## config.mk

```make
export PLATFORM = asap7
export DESIGN_NAME = add_round_key_stream
export DESIGN_NICKNAME = d
export VERILOG_FILES = /design/src/rtl/add_round_key_stream.sv
export SDC_FILE = /design/constraint.sdc
export NUM_CORES = 2
export LEC_CHECK = 0
export BUFFER_PORTS_ARGS = -buffer_cell BUFx4_ASAP7_75t_R
export CORE_MARGIN = 1
export CORE_UTILIZATION = 48
export CORNER = WC
export DETAILED_ROUTE_END_ITERATION = 7
export PLACE_DENSITY = 0.66
export SLEW_MARGIN = 20
export SYNTH_ARGS = -nofsm -noshare
export SYNTH_HDL_FRONTEND = slang
export SYNTH_SLANG_ARGS = --single-unit
export TNS_END_PERCENT = 30
```

## constraint.sdc

```tcl
# times in ps, capacitances in fF
create_clock -name clk -period 31210 [get_ports clk]
set_input_delay 1560.5 -clock clk [delete_from_list [all_inputs] [get_ports clk]]
set_output_delay 1560.5 -clock clk [all_outputs]
set_load 0.5 [all_outputs]
```

## src/rtl/add_round_key_stream.sv

```systemverilog
// AES AddRoundKey over a byte-lane stream: each 16-byte block is XORed with a stored round key.
// The key is snapshotted on the first beat and held for the whole block; the output is a single registered stage.
module add_round_key_stream #(
    parameter int LANES    = 4,
    parameter int NUM_KEYS = 15,
    parameter int IDXW     = 4
) (
    input  logic                 clk,
    input  logic                 rst,
    input  logic                 key_wr_en,
    input  logic [IDXW-1:0]      key_wr_idx,
    input  logic [127:0]         key_wr_data,
    input  logic                 in_valid,
    output logic                 in_ready,
    input  logic [8*LANES-1:0]   in_data,
    input  logic [IDXW-1:0]      in_key_idx,
    input  logic                 in_bypass,
    output logic                 out_valid,
    input  logic                 out_ready,
    output logic [8*LANES-1:0]   out_data,
    output logic                 out_last,
    output logic [15:0]          block_cnt,
    output logic                 err_key
);

    localparam int BEATS = 16 / LANES;
    localparam int BW    = (BEATS > 1) ? $clog2(BEATS) : 1;
    localparam int DW    = 8 * LANES;
    localparam logic [IDXW:0] NUM_KEYS_W = (IDXW+1)'(NUM_KEYS);

    logic [127:0]  key_mem_q [NUM_KEYS];
    logic [127:0]  key_mem_d [NUM_KEYS];
    logic [BW-1:0] beat_q, beat_d;
    logic [127:0]  snap_key_q, snap_key_d;
    logic          out_valid_q, out_valid_d;
    logic [DW-1:0] out_data_q, out_data_d;
    logic          out_last_q, out_last_d;
    logic [15:0]   block_cnt_q, block_cnt_d;
    logic          err_key_q, err_key_d;

    logic          in_fire, out_fire, first_beat, last_beat, idx_ok, wr_ok;
    logic [127:0]  sel_key, cur_key;
    logic [DW-1:0] key_beat;

    // Bypass and out-of-range slots both collapse to an all-zero key, so one snapshot register covers them.
    always_comb begin
        in_ready   = !out_valid_q || out_ready;
        in_fire    = in_valid && in_ready;
        out_fire   = out_valid_q && out_ready;
        first_beat = (beat_q == '0);
        last_beat  = (beat_q == BW'(BEATS - 1));
        idx_ok     = {1'b0, in_key_idx} < NUM_KEYS_W;
        wr_ok      = {1'b0, key_wr_idx} < NUM_KEYS_W;

        sel_key = '0;
        for (int i = 0; i < NUM_KEYS; i++) begin
            if (in_key_idx == IDXW'(i)) begin
                sel_key = key_mem_q[i];
            end
        end
        if (in_bypass) begin
            sel_key = '0;
        end

        cur_key  = first_beat ? sel_key : snap_key_q;
        key_beat = cur_key[DW*int'(beat_q) +: DW];
    end

    always_comb begin
        key_mem_d = key_mem_q;
        if (key_wr_en && wr_ok) begin
            for (int i = 0; i < NUM_KEYS; i++) begin
                if (key_wr_idx == IDXW'(i)) begin
                    key_mem_d[i] = key_wr_data;
                end
            end
        end
    end

    always_comb begin
        beat_d      = beat_q;
        snap_key_d  = snap_key_q;
        out_valid_d = out_valid_q;
        out_data_d  = out_data_q;
        out_last_d  = out_last_q;
        err_key_d   = err_key_q;
        block_cnt_d = block_cnt_q;

        if (out_fire && out_last_q) begin
            block_cnt_d = block_cnt_q + 16'd1;
        end

        if (in_fire) begin
            beat_d      = last_beat ? '0 : beat_q + 1'b1;
            out_valid_d = 1'b1;
            out_data_d  = in_data ^ key_beat;
            out_last_d  = last_beat;
            if (first_beat) begin
                snap_key_d = sel_key;
                if (!idx_ok) begin
                    err_key_d = 1'b1;
                end
            end
        end else if (out_fire) begin
            out_valid_d = 1'b0;
        end
    end

    always_ff @(posedge clk or posedge rst) begin
        if (rst) begin
            for (int i = 0; i < NUM_KEYS; i++) begin
                key_mem_q[i] <= '0;
            end
            beat_q      <= '0;
            snap_key_q  <= '0;
            out_valid_q <= 1'b0;
            out_data_q  <= '0;
            out_last_q  <= 1'b0;
            block_cnt_q <= '0;
            err_key_q   <= 1'b0;
        end else begin
            key_mem_q   <= key_mem_d;
            beat_q      <= beat_d;
            snap_key_q  <= snap_key_d;
            out_valid_q <= out_valid_d;
            out_data_q  <= out_data_d;
            out_last_q  <= out_last_d;
            block_cnt_q <= block_cnt_d;
            err_key_q   <= err_key_d;
        end
    end

    assign out_valid = out_valid_q;
    assign out_data  = out_data_q;
    assign out_last  = out_last_q;
    assign block_cnt = block_cnt_q;
    assign err_key   = err_key_q;

endmodule

```

==> flow_summary.html <==
<table>
<tr><th>Metric</th><th>Value</th></tr>
<tr><th colspan="2">Critical path</th></tr>
<tr><td>Slowest Stage Delay on Critical Path</td><td>60 ps</td></tr>
<tr><td>Worst Setup Start Kind</td><td>input pin</td></tr>
<tr><td>Critical path cell sequence</td><td>BUFx4 &gt; OR2x4 &gt; BUFx4</td></tr>
<tr><td>Cell type of the slowest stage on the worst timing path</td><td>OR2x4_ASAP7_75t_R</td></tr>
<tr><td>CP Data Arrival Time</td><td>1704 ps</td></tr>
<tr><td>CP Capture Type</td><td>output port</td></tr>
<tr><td>Critical path required time</td><td>29,650 ps</td></tr>
<tr><td>Library cell appearing most often on the critical path</td><td>BUFx4_ASAP7_75t_R</td></tr>
<tr><td>Launch point of the critical path</td><td>out_ready</td></tr>
<tr><td>Reg2Reg Setup Slack</td><td>30,414 ps</td></tr>
<tr><td>Startpoint of the worst register-to-register path</td><td>beat_q[0]</td></tr>
<tr><td>Largest fanout on the critical path</td><td>8</td></tr>
<tr><td>Startpoint-to-endpoint class of the critical path</td><td>input pin to output port</td></tr>
<tr><th colspan="2">Hold path</th></tr>
<tr><td>Worst Hold Launch</td><td>snap_key_q[82]</td></tr>
<tr><td>Worst min-delay path category</td><td>register to register</td></tr>
<tr><th colspan="2">Synth</th></tr>
<tr><td>Distinct cell type count after synthesis</td><td>38</td></tr>
<tr><td>Flip-flop and latch count after synthesis</td><td>2,069</td></tr>
<tr><td>Top FF cell, synth</td><td>DFFASRHQNx1_ASAP7_75t_R</td></tr>
<tr><td>Syn Std Cell Area</td><td>1480 sq um</td></tr>
<tr><td>Post-Synthesis Cells</td><td>9,210</td></tr>
<tr><td>Synth top area share</td><td>52.8%</td></tr>
<tr><td>Mean area per synthesized cell</td><td>0.161 sq um</td></tr>
<tr><td>Count of warnings emitted by yosys</td><td>1</td></tr>
<tr><td>Portion of the post-synthesis area used by sequential elements</td><td>52.8%</td></tr>
<tr><td>Fraction of registers with async set/reset</td><td>100%</td></tr>
<tr><td>Leading post-synthesis cells by cell area</td><td>DFFASRHQNx1_ASAP7_75t_R (53%), OA21x2_ASAP7_75t_R (15%), NAND2x1_ASAP7_75t_R (12%), BUFx2_ASAP7_75t_R (4.4%), OA222x2_ASAP7_75t_R (2.6%)</td></tr>
<tr><td>Area leader, netlist</td><td>DFFASRHQNx1_ASAP7_75t_R</td></tr>
<tr><th colspan="2">STA</th></tr>
<tr><td>Setup violations, final</td><td>0</td></tr>
<tr><td>Share of the clock period used by the worst path after layout</td><td>10.5%</td></tr>
<tr><td>Highest achievable clock rate</td><td>306 MHz</td></tr>
<tr><td>Setup slack after layout</td><td>27,946 ps</td></tr>
<tr><td>Final setup skew</td><td>19.1 ps</td></tr>
<tr><td>Max-slew headroom</td><td>13.4%</td></tr>
<tr><td>Total count of hold-check failures in the final report</td><td>0</td></tr>
<tr><td>Setup TNS after final layout</td><td>0 ps</td></tr>
<tr><td>Unrepaired setup endpoints after global routing</td><td>no</td></tr>
<tr><td>Total count of max-transition violations in the final report</td><td>0</td></tr>
<tr><td>Crit path time final</td><td>3264 ps</td></tr>
<tr><td>Worst-Margin Slew</td><td>277 ps</td></tr>
<tr><td>Worst hold-check slack</td><td>82.5 ps</td></tr>
<tr><th colspan="2">Clocking</th></tr>
<tr><td>Setup fix buffers added after clock tree synthesis</td><td>0</td></tr>
<tr><td>Clock buffers created by TritonCTS</td><td>123</td></tr>
<tr><td>TritonCTS clock tree</td><td>done</td></tr>
<tr><td>Post-CTS clock slew at the launch and capture registers of the worst setup and hold paths</td><td>21 ps</td></tr>
<tr><td>Level count of the clock H-tree</td><td>3</td></tr>
<tr><td>Root buffer cell</td><td>BUFx16f_ASAP7_75t_R</td></tr>
<tr><td>Skew-Pair Late Insertion Delay</td><td>174 ps</td></tr>
<tr><td>Hold bufs inserted after CTS</td><td>0</td></tr>
<tr><td>Post-CTS sizing</td><td>0</td></tr>
<tr><td>TritonCTS sink count</td><td>2,069</td></tr>
<tr><td>Worst-case clock buffer depth</td><td>4</td></tr>
<tr><th colspan="2">GRT</th></tr>
<tr><td>Largest net degree at the start of global routing</td><td>86</td></tr>
<tr><td>M2 usage in global routing</td><td>36.0%</td></tr>
<tr><td>M4 demand-to-capacity share in global routing</td><td>6.72%</td></tr>
<tr><td>Global-route wire length before repair</td><td>60.5 mm</td></tr>
<tr><td>Total Routing Usage GR</td><td>14.9%</td></tr>
<tr><td>Number of global-route vias before repair</td><td>89,900</td></tr>
<tr><td>M3 Track Usage GR</td><td>28.3%</td></tr>
<tr><td>Final global-route overflow total</td><td>0</td></tr>
<tr><td>Most used routing layer in global routing</td><td>M2</td></tr>
<tr><th colspan="2">Drt</th></tr>
<tr><td>Average wire per cell in the routed design</td><td>3.63 um</td></tr>
<tr><td>Routed length on M4</td><td>7.53 mm</td></tr>
<tr><td>Router iterations before antenna repair</td><td>5</td></tr>
<tr><td>Routed via count</td><td>105,000</td></tr>
<tr><td>Final ANT Viol Nets</td><td>0</td></tr>
<tr><td>Final wirelength</td><td>42.4 mm</td></tr>
<tr><td>Vias per Instance</td><td>8.95</td></tr>
<tr><td>DRC violation count after routing</td><td>0</td></tr>
<tr><td>Wire length on M2</td><td>14.2 mm</td></tr>
<tr><td>Routed wl M3</td><td>19.5 mm</td></tr>
<tr><td>Number of design-rule violations left by the first detailed-router iteration</td><td>2,716</td></tr>
<tr><th colspan="2">Pwr</th></tr>
<tr><td>Leakage power figure</td><td>15,600 nW</td></tr>
<tr><td>Power per unit of standard cell area</td><td>127 nW/um^2</td></tr>
<tr><td>Design Power</td><td>210 uW</td></tr>
<tr><td>Maximum vdd drop</td><td>70.4 uV</td></tr>
<tr><th colspan="2">Place</th></tr>
<tr><td>Count of placed standard cells including taps</td><td>11,400</td></tr>
<tr><td>Routability congestion estimate from global placement</td><td>0.589</td></tr>
<tr><td>Estimated wirelength of the detail-placed design</td><td>26.5 mm</td></tr>
<tr><td>Number of port buffers</td><td>225</td></tr>
<tr><td>Placed Area</td><td>1570 sq um</td></tr>
<tr><td>Dpl ws</td><td>27,946 ps</td></tr>
<tr><th colspan="2">Cells and area</th></tr>
<tr><td>Proportion of layout cells with a drive suffix above 1</td><td>35.3%</td></tr>
<tr><td>Area Overhead vs Synth</td><td>10.9%</td></tr>
<tr><td>Core utilization of the finished layout</td><td>53.6%</td></tr>
<tr><td>Most used cells in the layout excluding fill and tap cells</td><td>OA21x2_ASAP7_75t_R (2,120), DFFASRHQNx1_ASAP7_75t_R (2,069), TIEHIx1_ASAP7_75t_R (2,069), NAND2x1_ASAP7_75t_R (1,955), AO21x1_ASAP7_75t_R (333)</td></tr>
<tr><td>Inserted Diodes</td><td>0</td></tr>
<tr><td>Net count reported at finish</td><td>11,200</td></tr>
<tr><td>Post-route standard cell area excluding fillers</td><td>1650 sq um</td></tr>
<tr><td>Non-filler instance count after layout</td><td>11,700</td></tr>
<tr><td>Commonest non-fill, non-tap cell in the layout</td><td>OA21x2_ASAP7_75t_R</td></tr>
<tr><th colspan="2">Die</th></tr>
<tr><td>Die width</td><td>57.6 um</td></tr>
<tr><td>Die height</td><td>57.6 um</td></tr>
<tr><td>Number of placement rows</td><td>205</td></tr>
<tr><td>Die area</td><td>3320 sq um</td></tr>
<tr><td>Core box area</td><td>3080 sq um</td></tr>
<tr><td>Effective utilization at floorplan</td><td>48.3%</td></tr>
<tr><td>Top-level I/O count</td><td>226</td></tr>
<tr><th colspan="2">Outcome</th></tr>
<tr><td>Outcome</td><td>finished, final reports clean</td></tr>
<tr><th colspan="2">Flow run</th></tr>
<tr><td>Max-cap check violation count</td><td>0</td></tr>
</table>
-- kinds of logic after synthesis --
group                  Yosys count  synth area share, %
AO/OA/AOI/OAI                 3522                 26.9
AND/OR/NAND/NOR               2544                 15.1
flip-flops                    2069                 52.8
buffers and inverters         1048                 4.87
XOR/XNOR                        26                0.282
other                            1              0.00295
-- synthesized netlist by cell type (2+ instances only) --
cell	n
OR5x1_ASAP7_75t_R	5
AOI21x1_ASAP7_75t_R	30
OA21x2_ASAP7_75t_R	2120
OA222x2_ASAP7_75t_R	224
DFFASRHQNx1_ASAP7_75t_R	2069
OA211x2_ASAP7_75t_R	184
AND4x1_ASAP7_75t_R	34
OA22x2_ASAP7_75t_R	243
AO22x1_ASAP7_75t_R	32
NOR2x1_ASAP7_75t_R	37
OA33x2_ASAP7_75t_R	15
OR4x1_ASAP7_75t_R	15
OAI22x1_ASAP7_75t_R	28
AOI221x1_ASAP7_75t_R	6
AO221x1_ASAP7_75t_R	68
OR2x4_ASAP7_75t_R	2
OR2x2_ASAP7_75t_R	122
AND2x2_ASAP7_75t_R	197
AO31x2_ASAP7_75t_R	5
AOI211x1_ASAP7_75t_R	6
AND3x1_ASAP7_75t_R	35
OAI21x1_ASAP7_75t_R	137
AOI22x1_ASAP7_75t_R	2
NAND3x1_ASAP7_75t_R	10
OR3x1_ASAP7_75t_R	124
BUFx2_ASAP7_75t_R	906
NAND2x1_ASAP7_75t_R	1955
XNOR2x2_ASAP7_75t_R	25
AO222x2_ASAP7_75t_R	63
INVx1_ASAP7_75t_R	141
AO32x1_ASAP7_75t_R	26
NOR3x1_ASAP7_75t_R	4
OR4x2_ASAP7_75t_R	3
AO21x1_ASAP7_75t_R	333
-- sequential cells by signal, summed over array words and instances (netlist names) --
register / count
snap_key_q: 96
key_mem_q: 1920
err_key: 1
block_cnt: 16
out_last: 1
out_data: 32
out_valid: 1
beat_q: 2
-- worst max-delay path, delay by kind of cell --
family,cells,cell delay (ps)
buffers and inverters,2,83
and+or+nand+nor,1,60
-- final cells by class --
class,count,area [sq um]
fillers,14900,1430
flip-flops and latches,2069,784
multi-input cells,6092,628
tie cells,2069,90.5
clock buffers,196,64.4
repair buffers,483,53.3
well taps,617,18.0
inverters,141,6.31
clock inverters,25,2.38
-- worst paths after layout --
path | endpoint | cells past startpoint
min in group asynchronous | key_mem_q[1079] | 2
min reg2reg | snap_key_q[82] | 1
min | snap_key_q[82] | 1
max in group asynchronous | key_mem_q[533] | 7
max reg2reg | snap_key_q[118] | 8
max | in_ready | 3
-- routing by layer --
| metal | part of all wire (%) | vias to the layer above |
|---|---|---|
| M7 | 0.057 | - |
| M6 | 0.29 | 7 |
| M5 | 2.4 | 35 |
| M4 | 18 | 567 |
| M3 | 46 | 8974 |
| M2 | 33 | 61500 |
| M1 | - | 33600 |
-- power breakdown --
group	switching, mW	leakage, nW	internal [mW]
Combinational	0.0212	8540	0.0274
Sequential	0.0102	5650	0.0769
Clock	0.0221	1450	0.0362
Total	0.0535	15600	0.141
Note: power is estimated with default switching activity, not from simulation.
